--- src/rtl/sp_sram_be.sv ---
// Single-port synchronous SRAM with lane byte enables, a post-reset/on-request clear engine,
// selectable read-during-write result and an optional output pipeline register.
module sp_sram_be #(
  parameter int                    ADDR_WIDTH = 4,
  parameter int                    DATA_WIDTH = 16,
  parameter int                    LANE_WIDTH = 8,
  parameter int                    DEPTH      = 2**ADDR_WIDTH,
  parameter int                    RDW_MODE   = 0,
  parameter int                    OUT_REG    = 0,
  parameter logic [DATA_WIDTH-1:0] CLEAR_VAL  = '0
) (
  input  logic                                clk,
  input  logic                                rst_n,
  input  logic                                req,
  input  logic                                wr,
  input  logic [ADDR_WIDTH-1:0]               addr,
  input  logic [DATA_WIDTH-1:0]               din,
  input  logic [DATA_WIDTH/LANE_WIDTH-1:0]    be,
  input  logic                                clr,
  output logic                                busy,
  output logic                                qvalid,
  output logic [DATA_WIDTH-1:0]               qout,
  output logic                                dbg_state
);

  localparam int LANES = DATA_WIDTH / LANE_WIDTH;
  localparam logic [ADDR_WIDTH:0]   DEPTH_W  = (ADDR_WIDTH+1)'(DEPTH);
  localparam logic [ADDR_WIDTH-1:0] LAST_PTR = ADDR_WIDTH'(DEPTH - 1);

  typedef enum logic {READY = 1'b0, CLEAR = 1'b1} state_e;

  // Handshake: an access is taken on a rising edge when busy=0, req=1 and clr=0;
  // its response appears as a one-cycle qvalid strobe 1+OUT_REG cycles later.
  state_e                  state_q, state_d;
  logic [ADDR_WIDTH-1:0]   ptr_q, ptr_d;
  logic [DATA_WIDTH-1:0]   mem_q [DEPTH];

  logic                    in_range;
  logic                    accept;
  logic                    mem_we;
  logic [DATA_WIDTH-1:0]   old_word;
  logic [DATA_WIDTH-1:0]   merged_word;
  logic [DATA_WIDTH-1:0]   resp_word;

  logic                    vld1_q;
  logic [DATA_WIDTH-1:0]   dat1_q;

  assign busy      = (state_q == CLEAR);
  assign dbg_state = state_q;

  always_comb begin
    in_range    = ({1'b0, addr} < DEPTH_W);
    accept      = (state_q == READY) && req && !clr;
    mem_we      = accept && wr && in_range;
    old_word    = in_range ? mem_q[addr] : '0;
    merged_word = old_word;
    for (int i = 0; i < LANES; i++) begin
      if (be[i]) merged_word[i*LANE_WIDTH +: LANE_WIDTH] = din[i*LANE_WIDTH +: LANE_WIDTH];
    end
    // Out-of-range accesses always answer zero, whatever the mode.
    if (!in_range)                  resp_word = '0;
    else if (wr && (RDW_MODE != 0)) resp_word = merged_word;
    else                            resp_word = old_word;
  end

  always_comb begin
    state_d = state_q;
    ptr_d   = ptr_q;
    case (state_q)
      CLEAR: begin
        ptr_d = ptr_q + 1'b1;
        if (ptr_q == LAST_PTR) begin
          state_d = READY;
          ptr_d   = '0;
        end
      end
      READY: begin
        if (clr) begin
          state_d = CLEAR;
          ptr_d   = '0;
        end
      end
      default: begin
        state_d = CLEAR;
        ptr_d   = '0;
      end
    endcase
  end

  always_ff @(posedge clk or negedge rst_n) begin
    if (!rst_n) begin
      state_q <= CLEAR;
      ptr_q   <= '0;
    end else begin
      state_q <= state_d;
      ptr_q   <= ptr_d;
    end
  end

  // The array has no reset; the clear engine initialises it instead.
  always_ff @(posedge clk) begin
    if (state_q == CLEAR)  mem_q[ptr_q] <= CLEAR_VAL;
    else if (mem_we)       mem_q[addr]  <= merged_word;
  end

  always_ff @(posedge clk or negedge rst_n) begin
    if (!rst_n) begin
      vld1_q <= 1'b0;
      dat1_q <= '0;
    end else begin
      vld1_q <= accept;
      if (accept) dat1_q <= resp_word;
    end
  end

  generate
    if (OUT_REG != 0) begin : g_out_reg
      logic                  vld2_q;
      logic [DATA_WIDTH-1:0] dat2_q;
      always_ff @(posedge clk or negedge rst_n) begin
        if (!rst_n) begin
          vld2_q <= 1'b0;
          dat2_q <= '0;
        end else begin
          vld2_q <= vld1_q;
          if (vld1_q) dat2_q <= dat1_q;
        end
      end
      assign qvalid = vld2_q;
      assign qout   = dat2_q;
    end else begin : g_no_out_reg
      assign qvalid = vld1_q;
      assign qout   = dat1_q;
    end
  endgenerate

endmodule

--- config.mk ---
export PLATFORM = ihp-sg13g2
export DESIGN_NAME = sp_sram_be
export DESIGN_NICKNAME = d
export VERILOG_FILES = /design/src/rtl/sp_sram_be.sv
export SDC_FILE = /design/constraint.sdc
export NUM_CORES = 1
export LEC_CHECK = 0
export ABC_AREA = 1
export BUFFER_PORTS_ARGS = -buffer_cell sg13g2_buf_4
export CAP_MARGIN = 20
export CELL_PAD_IN_SITES_DETAIL_PLACEMENT = 0
export CELL_PAD_IN_SITES_GLOBAL_PLACEMENT = 1
export CORE_ASPECT_RATIO = 1.4
export CORE_MARGIN = 18
export CORE_UTILIZATION = 50
export DETAILED_ROUTE_END_ITERATION = 7
export PLACE_DENSITY_LB_ADDON = 0.3
export SLEW_MARGIN = 30
export SYNTH_ARGS = -nofsm -noshare
export SYNTH_HDL_FRONTEND = slang
export SYNTH_SLANG_ARGS = --single-unit
--- constraint.sdc ---
create_clock -name clk -period 1.5 [get_ports clk]
set_input_delay 0.15 -clock clk [delete_from_list [all_inputs] [get_ports clk]]
set_output_delay 0.15 -clock clk [all_outputs]
set_load 0.01 [all_outputs]
Word level (Yosys, flattened, before mapping)
Memory sizes are Yosys's and may differ from the RTL's.
Cells that the tools add are included.
{"block": "word_totals", "regBits": 22, "ramBits": 256, "inputBits": 27, "out_inout_bits": 19, "wordCells": 30, "mem_count": 1}
{"block": "op_classes", "addsub": 1, "eq_ne": 2, "mux": 16, "bitwise_logic": 1, "n_reduce_logical": 5}
{"memory": "mem_q", "depth": 16, "word_bits": 16, "rd": 1, "rd_ports_with_merged_regs": 0, "wr": 1, "line_no": "36", "text": "logic [DATA_WIDTH-1:0] mem_q [DEPTH];"}
{"op": "16-bit 2-to-1 mux", "count": 1}
{"op": "8-bit 2-to-1 mux", "count": 2}
{"op": "16-bit OR reduction", "count": 1}
{"op": "4-bit 2-to-1 mux", "count": 3}
{"op": "1-bit 2-to-1 mux", "count": 8}
{"op": "4-bit case mux with 2 select lines", "count": 1}
{"op": "4-bit by 1-bit adder with 4-bit output (second input constant)", "count": 1}
{"op": "4-bit == test (second input constant)", "count": 1}
{"op": "1-bit logical AND", "count": 3}
{"op": "2-bit inequality test (second input constant)", "count": 1}
{"op": "1-bit case mux with 2 select lines", "count": 1}
{"op": "1-bit zero test", "count": 1}
{"op": "1-bit inverter", "count": 1}

Logic depth before layout (Yosys ltp)
Gate-level depths: netlist of run 1.
{"block": "depth", "ltp_word": 9, "mapped_depth": 14, "ltp_nobuf": 10}

Worst setup path after synthesis of run 1
Ideal clock, no wire load.
{"block": "synth_path", "path_type": "register to register", "startpoint": "reg state_q, in the netlist busy", "endpoint": "mem mem_q[11][9]", "setup_time_ns": 0.120, "t_arrival_ns": 1.242, "required_ns": 1.380, "path_slack_ns": 0.137, "path_stages_with_launch": 15, "path_buffers": 5, "synth_period_minus_slack_ns": 1.363, "path_cell_list": "dfrbpq_1 > buf_8 > nand3_1 > nor2b_2 > buf_8 > buf_16 > nand2_2 > o21ai_1 > nand3_1 > nor2b_2 > buf_8 > inv_8 > buf_16 > nand2_1 > nand2_1"}
{"block": "synth_between", "elab_chain_cells": 9, "elab_cells_between_ends": 13, "cone_classes": "mux: 8; bitwise: 1; reduce/logical: 4"}
{"element": "start: declaration", "line_no": "34", "text": "state_e state_q, state_d;"}
{"element": "start signal: assignment", "line_no": "95", "text": "state_q <= state_d;"}
{"element": "1-bit inverter", "line_no": "53", "text": "accept = (state_q == READY) && req && !clr;"}
{"element": "1-bit logical AND (2 in series)", "line_no": "53"}
{"element": "1-bit logical AND", "line_no": "54", "text": "mem_we = accept && wr && in_range;"}
{"element": "1-bit 2-to-1 mux", "line_no": "103", "text": "else if (mem_we) mem_q[addr] <= merged_word;"}
{"element": "1-bit 2-to-1 mux", "line_no": "102", "text": "if (state_q == CLEAR) mem_q[ptr_q] <= CLEAR_VAL;"}
{"element": "1-bit 2-to-1 mux (implied by the code)", "line_no": "103"}
{"element": "16-bit OR reduction (no source line)"}
{"element": "16-bit 2-to-1 mux (no source line), or another cell as far along"}
{"element": "end: declaration", "line_no": "36"}
Several ways; a longest one is shown, not always the timed one.

Worst setup path after layout of run 1
{"block": "layout_path", "startpoint": "reg state_q, in the netlist busy", "endpoint": "mem mem_q[11][2]"}
The elaborated chain is that of the path after synthesis.

==> run_results.csv, run 1 <==
group,metric,value,unit
status,status,"complete, but fails checks",
status,violations,"setup timing",
synthesis,synth_most_common_cell,"nand2_1",
synthesis,synth_area_leader_cell,"dfrbpq_1",
clock_network,cts_tree,"done",
global_routing,grt_max_degree,9,
sta,fin_setup_tns,-0.00129,ns
synthesis,ys_seq_area_share,47.2,%
sta,max_freq,666,MHz
clock_network,cts-root-buf,"buf_16",
sta,setup_violations,1,
worst_setup_path,max_stage_delay,0.18,ns
worst_setup_path,startpoint_type,"flip-flop",
sta,post-route-min-period,1.50,ns
worst_setup_path,path_common_cell,"nand3_1",
global_routing,grt_overflow,0,
placed_design,io_buffers,45,
synthesis,ys_seq_elements,278,
routing,dr.pass1.iters,4,
clock_network,cts_buffer_depth,3,
routing,antenna_left,0,
sta,worstMarginPinSlew,0.336,ns
job,maxCapViolCount,0,
worst_setup_path,end_kind,"flip-flop",
floorplanning,io_pins,46,
pwr,power.density,670,nW/um^2
routing,wirelength,59400,microns
clock_network,cts_max_level,3,
routing,drcViolationCount,0,
worst_setup_path,cp_data_arrival_time,1.65,ns
sta,fin_ws,-0.00129,ns
floorplanning,die_h,320,microns
layout,fin_nets,2445,
clock_network,clock-sinks,278,
floorplanning,fp.dieW,239,microns
layout,areaGrowthSynthToFinish,23.5,%
synthesis,yosysUniqueCellTypes,24,
worst_setup_path,cp_num_buf_inv,5,
worst_setup_path,critPathKind,"flip-flop to flip-flop",
synthesis,synth_flop_cell,"dfrbpq_1",
floorplanning,die_area,76600,sq um
worst_setup_path,critPathTopFamily,"simple AND/OR/NAND/NOR gates",
synthesis,syn_avg_cell_area,15.1,sq um
global_routing,antenna_found_initial,0,
synthesis,syn_area,28900,sq um
worst_setup_path,crit_path_top_delay_cell,"dfrbpq_2",
placed_design,dp_hpwl,45700,microns
global_routing,grt_pass1_vias,13750,
global_routing,grt_usage,10.1,%
sta,period_share,100,%
sta,drv_fanout,0,
floorplanning,rows,74,
worst_setup_path,path_cells,"nand3_1, nor2b_2, buf_2, nor2_1, a21oi_2, nand3_1, buf_8, buf_1, nor2b_2, buf_8, buf_16, nand3_1, nand2_2",
floorplanning,nWellTaps,0,
global_routing,grt_pass1_wl,92300,microns
sta,timing.slew.headroom,86.6,%
clock_network,cts_buffers,44,
worst_setup_path,worstPathRequired,1.65,ns
sta,finalHoldViolCount,0,
sta,drv_slew,0,
sta,rsz0062_at_grt,"true",
synthesis,synth_top_area_share,47.2,%
sta,skew,0.00643,ns
synthesis,synth_top_cells_by_count,"nand2_1 (575), nand3_1 (471), dfrbpq_1 (278), nand2b_1 (107), nand2_2 (98)",
layout,diodes,0,
layout,drive_above_1_share,19.6,%
pwr,irDropWorstVdd,12200,uV
floorplanning,start_util,50.9,%
synthesis,yosys_warnings,1,
placed_design,place_ws,-0.0735,ns
routing,num_vias,13487,
worst_hold_path,worstHoldPathType,"input pin to asynchronous set/reset pin",
synthesis,synth_cells,1908,
routing,wl_per_cell,24.5,microns
clock_network,clk_pin_slew,0.03,ns
placed_design,gp_congestion,0.481,
worst_setup_path,worstPathMaxFanout,8,
pwr,power.leakage,1.56,uW
routing,drtIter0Drc,724,
clock_network,insertion_delay,0.27,ns
routing,viasPerCell,5.57,
synthesis,synth.area.top_cells,"dfrbpq_1 (47%), nand3_1 (15%), nand2_1 (14%)",
clock_network,holdBufCountCts,0,
floorplanning,design.core.area,56700,sq um
sequential cells by signal, summed over array words and instances (netlist names):
name and cells:
qvalid 1, qout 16, busy 1, ptr_q 4
mem_q 256
report_power, final:
| part | switching (uW) | total (uW) | internal, uW |
|---|---|---|---|
| clock | 2360 | 7110 | 4750 |
| sequential | 421 | 12000 | 11500 |
| combinational | 2440 | 4800 | 2360 |
| total | 5220 | 23900 | 18700 |
metrics by stage:
| step | power (uW) | cells | instance area, sq um | util, % | hold WS [ns] |
|---|---|---|---|---|---|
| CTS | 23600 | 2390 | 34700 | 61.2 | 0.0427 |
| detailed placement | 16500 | 2336 | 32400 | 57.1 | 0.281 |
| finish | 23900 | 2422 | 35600 | 62.9 | 0.0873 |
| floorplan | 15100 | 2163 | 30700 | - | 0.247 |
| global route | 24700 | 2422 | 35600 | 62.9 | 0.0380 |
| global placement | 16400 | 2336 | 32400 | 57.1 | 0.278 |
repair_timing:
| item | 4_1_cts | 5_1_grt |
|---|---|---|
| pin swaps | 2 | 22 |
| setup buffers | 4 | 32 |
| resized for setup | 5 | 68 |
| setup endpoints to repair | 131 | 253 |
cell type report:
cell class	count	area, sq um
multi-input cells	1399	12000
clock inverters	1	7.26
clock buffers	49	2220
repair buffers	365	5290
inverters	74	601
tie cells	256	1860
flip-flops and latches	278	13600
fillers	2927	21000
routing by layer:
layer,wire length [microns],GRT usage (%),part of all wire [%]
Metal2,32100,25.6,54
Metal3,25300,15.7,43
Metal4,2030,0.249,3.4
Metal5,0,0,0
final timing paths:
path	from	end	slack, ns	cells after the start
worst min-delay path	rst_n	qout[13]$_DFFE_PN0P_	0.09	1
min in group clk	clr	ptr_q[0]$_DFFE_PN0P_	0.12	4
worst min register to register	mem_q[10][0]$_DFFE_PP_	mem_q[10][0]$_DFFE_PP_	0.29	2
max in group asynchronous	rst_n	qout[1]$_DFFE_PN0P_	1.10	2
worst max-delay path	busy$_DFF_PN1_	mem_q[11][2]$_DFFE_PP_	-0.001	13
worst max register to register	busy$_DFF_PN1_	mem_q[11][2]$_DFFE_PP_	-0.001	13
logic make-up (layout without fill, tap and decap cells):
logic type / count (synthesis) / after routing / share of synthesized area [%]
DFF: 278 / 278 / 47.2
and+or+nand+nor: 1353 / 1353 / 39.6
AOI/OAI and AO/OA: 46 / 46 / 1.75
other: 1 / 256 / 0.0251
buffers and inverters: 230 / 489 / 11.5
cell usage in the layout, fill, tap and decap left out, drive strengths merged, types with 30 or more instances in the layout:
master and instances:
nand2 673, nand3 471, buf 414, dfrbpq 278
tiehi 256, nand2b 107, inv 75, nor2 58
a21oi 38, nor2b 30
Note: power is estimated with default switching activity, not from simulation.
==> inputs of run 2 (changes only) <==
--- a/config.mk
+++ b/config.mk
@@ -5,14 +5,13 @@
 export SDC_FILE = /design/constraint.sdc
 export NUM_CORES = 1
 export LEC_CHECK = 0
-export ABC_AREA = 1
 export BUFFER_PORTS_ARGS = -buffer_cell sg13g2_buf_4
 export CAP_MARGIN = 20
 export CELL_PAD_IN_SITES_DETAIL_PLACEMENT = 0
 export CELL_PAD_IN_SITES_GLOBAL_PLACEMENT = 1
 export CORE_ASPECT_RATIO = 1.4
 export CORE_MARGIN = 18
-export CORE_UTILIZATION = 50
+export CORE_UTILIZATION = 52
 export DETAILED_ROUTE_END_ITERATION = 7
 export PLACE_DENSITY_LB_ADDON = 0.3
 export SLEW_MARGIN = 30
==> run_results.csv, run 2 <==
group,metric,value,unit
synthesis,synthSimpleGateAreaFrac,7.77,%
global_routing,grt_pass1_vias,10991,
sta,period_share,95.0,%
synthesis,yosys_warnings,1,
synthesis,synth_top_cells_by_count,"mux2_1 (279), dfrbpq_1 (278), a21oi_1 (168), nor2_1 (84), o21ai_1 (46)",
sta,drv_slew,0,
placed_design,placed_area,30300,sq um
synthesis,synth-compound-area-share,9.61,%
routing,metal3_wirelength,22200,microns
layout,drive_above_1_share,15.8,%
routing,drtIter0Drc,597,
placed_design,dp_hpwl,40800,microns
pwr,finalPower,25100,uW
layout,fin_area,32400,sq um
global_routing,grt_max_degree,9,
clock_network,cts_tree,"done",
clock_network,cts_max_level,3,
placed_design,place_ws,-0.112,ns
synthesis,synth-xor-area-share,0.0552,%
pwr,irDropWorstVdd,8330,uV
routing,drcViolationCount,0,
clock_network,cts_buffers,44,
clock_network,insertion_delay,0.31,ns
floorplanning,die_area,68200,sq um
synthesis,synth_comb_area_leader,"multiplexers",
synthesis,ys_seq_area_share,51.8,%
sta,fin_setup_tns,0,ns
synthesis,synth_flop_cell,"dfrbpq_1",
synthesis,synth.area.top_cells,"dfrbpq_1 (52%), mux2_1 (19%), a21oi_1 (5.8%)",
clock_network,clk_pin_slew,0.03,ns
layout,final_cell_mix,"mux2_1 (279), dfrbpq_1 (278), tiehi (256)",
floorplanning,start_util,52.4,%
layout,final_common_cell,"mux2_1",
job,maxCapViolCount,0,
layout,fin_nets,1716,
synthesis,syn_avg_cell_area,21.7,sq um
sta,drv_fanout,0,
synthesis,synth_top_area_share,51.8,%
floorplanning,design.core.area,50200,sq um
routing,dr_wl_metal4,1370,microns
sta,skew,0.0104,ns
global_routing,grt_pass1_wl,79300,microns
status,status,"finished clean",
global_routing,grt_overflow,0,
synthesis,synth_cells,1211,
routing,viasPerCell,6.07,
worst_setup_path,critPathKind,"flip-flop to flip-flop",
clock_network,clock-sinks,278,
layout,largest_register,"mem_q",
routing,wl_per_cell,30.7,microns
sta,post-route-min-period,1.43,ns
routing,num_vias,10272,
floorplanning,die_h,302,microns
worst_setup_path,worstPathMaxFanout,7,
worst_setup_path,cp_data_arrival_time,1.62,ns
layout,areaGrowthSynthToFinish,23.3,%
synthesis,synth_most_common_cell,"mux2_1",
layout,fill_cells,2335,
sta,fin_ws,0.0749,ns
worst_setup_path,end_kind,"flip-flop",
global_routing,antenna_found_initial,0,
sta,worstMarginPinSlew,0.303,ns
routing,wirelength,51900,microns
pwr,power.leakage,1.36,uW
layout,diodes,0,
placed_design,gp_congestion,0.462,
sta,max_freq,702,MHz
worst_setup_path,worstPathRequired,1.69,ns
routing,antenna_left,0,
global_routing,grt_usage,10.2,%
floorplanning,rows,70,
worst_hold_path,worstHoldPathType,"input pin to asynchronous set/reset pin",
synthesis,synth_area_leader_cell,"dfrbpq_1",
sta,whs,0.0674,ns
clock_network,holdBufCountCts,0,
floorplanning,fp.dieW,226,microns
placed_design,io_buffers,45,
clock_network,cts-root-buf,"buf_8",
synthesis,syn_area,26300,sq um
sta,finalHoldViolCount,0,
synthesis,synth.area.mux_share,24.2,%
sta,setup_violations,0,
floorplanning,io_pins,46,
sta,timing.slew.headroom,87.9,%
routing,metal2_length,28400,microns
synthesis,yosysUniqueCellTypes,36,
clock_network,cts_buffer_depth,3,
worst_setup_path,startpoint_type,"flip-flop",
synthesis,ys_seq_elements,278,
routing,dr.pass1.iters,4,
floorplanning,nWellTaps,0,
layout,largest_reg_flops,256,
pwr,power.density,776,nW/um^2
==> run 2: cell types whose count changed after synthesis, sizes merged, moves of 17 or more <==
| cell | delta |
|---|---|
| or3 | +17 |
| a21oi | +137 |
| nand2 | -663 |
| buf | -35 |
| and2 | +23 |
| o21ai | +39 |
| nor2 | +26 |
| mux4 | +34 |
| mux2 | +279 |
| nand3 | -467 |
| inv | -51 |
| nand2b | -102 |
==> run 2: area by class of cell <==
type | count | area, sq um | share of cell area (%)
Timing Repair Buffer | 298 | 3790 | 11.7
Multi-Input combinational cell | 788 | 11000 | 33.8
Inverter | 23 | 136 | 0.420
Clock buffer | 49 | 2030 | 6.25
Sequential cell | 278 | 13600 | 42.0
Clock inverter | 1 | 7.26 | 0.0224
Tie cell | 256 | 1860 | 5.73
==> run 2: per-stage QoR <==
stage / util [%] / cells
floorplan: - / 1466
global placement: 60.3 / 1638
detailed placement: 60.3 / 1638
CTS: 64.4 / 1688
global route: 64.6 / 1693
finish: 64.6 / 1693
==> run 2: final timing paths <==
check / from / endpoint / slack [ns] / cells past startpoint
max reg2reg: busy$_DFF_PN1_ / mem_q[0][1]$_DFFE_PP_ / 0.07 / 7
max: busy$_DFF_PN1_ / mem_q[0][1]$_DFFE_PP_ / 0.07 / 7
min reg2reg: mem_q[11][5]$_DFFE_PP_ / mem_q[11][5]$_DFFE_PP_ / 0.28 / 2
min: rst_n / qout[0]$_DFFE_PN0P_ / 0.07 / 1
min in group clk: clr / ptr_q[2]$_DFFE_PN0P_ / 0.16 / 4
max in group asynchronous: rst_n / ptr_q[1]$_DFFE_PN0P_ / 1.05 / 2
==> run 2: kinds of logic after synthesis <==
logic type	count (synthesis)
buf+inv	144
compound gates	258
mux	313
simple gates	216
xor+xnor	1
other cells	1
flops	278
==> run 2: worst max-delay path, cell delays in order (launching register included) <==
cell and delay (ns):
dfrbpq_1 0.18, buf_4 0.12, inv_4 0.05, o21ai_1 0.19
and4_1 0.27, and2_1 0.17, buf_4 0.16, mux2_1 0.18
==> run 2: power by group <==
group,total (uW),internal [uW],switching (uW)
sequential,12900,12300,554
combinational,5760,3020,2740
clock,6520,4300,2220
total,25100,19600,5510
==> run 2: repair_timing <==
action	4_1_cts	5_1_grt
setup buffers	0	5
resized for setup	0	19
setup endpoints to repair	0	138
==> run 2: per-layer routing <==
layer	part of all wire, %	GRT usage, %
Metal2	55	26.0
Metal4	2.6	0.344
Metal3	43	15.5
Metal5	0	0
==> inputs of run 3 (changes only) <==
--- a/config.mk
+++ b/config.mk
@@ -14,6 +14,7 @@
 export CORE_UTILIZATION = 52
 export DETAILED_ROUTE_END_ITERATION = 7
 export PLACE_DENSITY_LB_ADDON = 0.3
+export RECOVER_POWER = 25
 export SLEW_MARGIN = 30
 export SYNTH_ARGS = -nofsm -noshare
 export SYNTH_HDL_FRONTEND = slang
==> run_results.csv, run 3 (same netlist as run 2, synthesis figures left out) <==
group,metric,value,unit
status,status,"finished clean",
layout,fill_cells,2340,
worst_hold_path,worstHoldPathType,"input pin to flip-flop",
worst_setup_path,worstPathMaxFanout,7,
sta,post-route-min-period,1.44,ns
placed_design,gp_congestion,0.462,
floorplanning,fp.dieW,226,microns
routing,wl_per_cell,30.7,microns
layout,fin_nets,1716,
clock_network,cts_max_level,3,
worst_setup_path,r2r_setup_slack,0.06,ns
worst_setup_path,r2r_cells,9,
sta,worstMarginPinSlew,0.302,ns
worst_setup_path,startpoint,"busy$_DFF_PN1_",
clock_network,cts_buffer_depth,3,
routing,viasPerCell,6.06,
sta,timing.slew.headroom,88.0,%
routing,dr.pass1.iters,4,
floorplanning,nWellTaps,0,
worst_setup_path,rr_endpoint,"mem_q[5][1]$_DFFE_PP_",
routing,wirelength,51900,microns
floorplanning,die_h,302,microns
routing,num_vias,10256,
layout,largest_register,"mem_q",
job,maxCapViolCount,0,
layout,areaGrowthSynthToFinish,23.0,%
global_routing,grt_overflow,0,
sta,period_share,96.0,%
global_routing,antenna_found_initial,0,
worst_setup_path,end_kind,"flip-flop",
pwr,power.leakage,1.36,uW
sta,finalHoldViolCount,0,
placed_design,io_buffers,45,
floorplanning,rows,70,
floorplanning,start_util,52.4,%
placed_design,place_ws,-0.112,ns
sta,fin_ws,0.0602,ns
global_routing,grt_usage,10.2,%
pwr,irDropWorstVdd,8300,uV
global_routing,grt_pass1_vias,10991,
layout,largest_reg_flops,256,
worst_setup_path,cp_data_arrival_time,1.63,ns
sta,drv_fanout,0,
routing,drtIter0Drc,550,
clock_network,cts-root-buf,"buf_8",
worst_hold_path,worstHoldStart,"clr",
layout,drive_above_1_share,14.6,%
pwr,power.density,774,nW/um^2
placed_design,dp_hpwl,40800,microns
routing,antenna_left,0,
clock_network,insertion_delay,0.31,ns
sta,setup_violations,0,
sta,drv_slew,0,
global_routing,grt_max_degree,9,
worst_setup_path,critPathKind,"flip-flop to flip-flop",
worst_setup_path,worstPathRequired,1.69,ns
routing,drcViolationCount,0,
sta,max_freq,695,MHz
sta,fin_setup_tns,0,ns
layout,diodes,0,
worst_setup_path,startpoint_type,"flip-flop",
clock_network,cts_tree,"done",
worst_hold_path,min_to,"ptr_q[2]$_DFFE_PN0P_",
clock_network,clk_pin_slew,0.03,ns
worst_setup_path,reg2reg_from,"busy$_DFF_PN1_",
global_routing,grt_pass1_wl,79300,microns
layout,final_cell_mix,"mux2_1 (279), dfrbpq_1 (278), tiehi (256)",
layout,final_common_cell,"mux2_1",
clock_network,holdBufCountCts,0,
worst_hold_path,hold_depth,4,
floorplanning,design.core.area,50200,sq um
floorplanning,io_pins,46,
floorplanning,die_area,68200,sq um
sta,skew,0.0103,ns
clock_network,clock-sinks,278,
clock_network,cts_buffers,44,
==> run 3: worst max-delay path, stage by stage, from the launching register on <==
cell and delay [ns]:
dfrbpq_1 0.17, buf_4 0.10, inv_4 0.05, o21ai_1 0.06, buf_2 0.10, buf_1 0.08
a22oi_1 0.18, and2_1 0.19, buf_2 0.19, mux2_1 0.19
==> run 3: report_power, final <==
part | internal [uW] | switching, uW | total [uW]
Sequential | 12300 | 539 | 12900
Combinational | 2920 | 2730 | 5650
Clock | 4300 | 2220 | 6520
==> run 3: routing by layer <==
metal   global-route usage, %  share of wire (%)  wire (microns)  vias to the layer above
Metal2                   26.0                 55           28400                     4757
Metal5                      0                  0               0                        -
Metal4                  0.344                2.5            1320                        0
Metal1                      -                  -               -                     5327
Metal3                   15.5                 43           22200                      172
==> run 3: what timing repair did <==
item / in CTS / in global routing
resized for setup: 0 / 19
setup buffers: 0 / 5
setup endpoints to repair: 0 / 138
endpoints found under the hold margin: 0 / 0
==> run 3: worst max path at each step <==
stage | to | depth (start not counted)
after global placement | mem_q[2][11]$_DFFE_PP_ | 8
after detailed placement | mem_q[8][10]$_DFFE_PP_ | 10
final | mem_q[5][1]$_DFFE_PP_ | 9
after floorplan | mem_q[6][10]$_DFFE_PP_ | 10
after CTS | mem_q[10][0]$_DFFE_PP_ | 8
after global routing | mem_q[6][11]$_DFFE_PP_ | 8
==> run 3: cell type report <==
cell class	instances	area (sq um)	area share (%)
clock buffer	49	2030	6.27
clock inverter	1	7.26	0.0225
inverter	23	136	0.421
multi-input combinational	788	11000	33.9
sequential	278	13600	42.1
tie	256	1860	5.75
timing repair buffer	298	3710	11.5
==> run 3: stage by stage <==
step	instance area, sq um	total power, uW	utilization [%]	instances	hold WS, ns
global route	32300	25900	64.4	1693	0.130
CTS	32300	25100	64.4	1688	0.0441
floorplan	28100	16500	-	1466	0.247
detailed placement	30300	18600	60.3	1638	0.274
finish	32300	25000	64.4	1693	0.156
global placement	30300	18500	60.3	1638	0.269
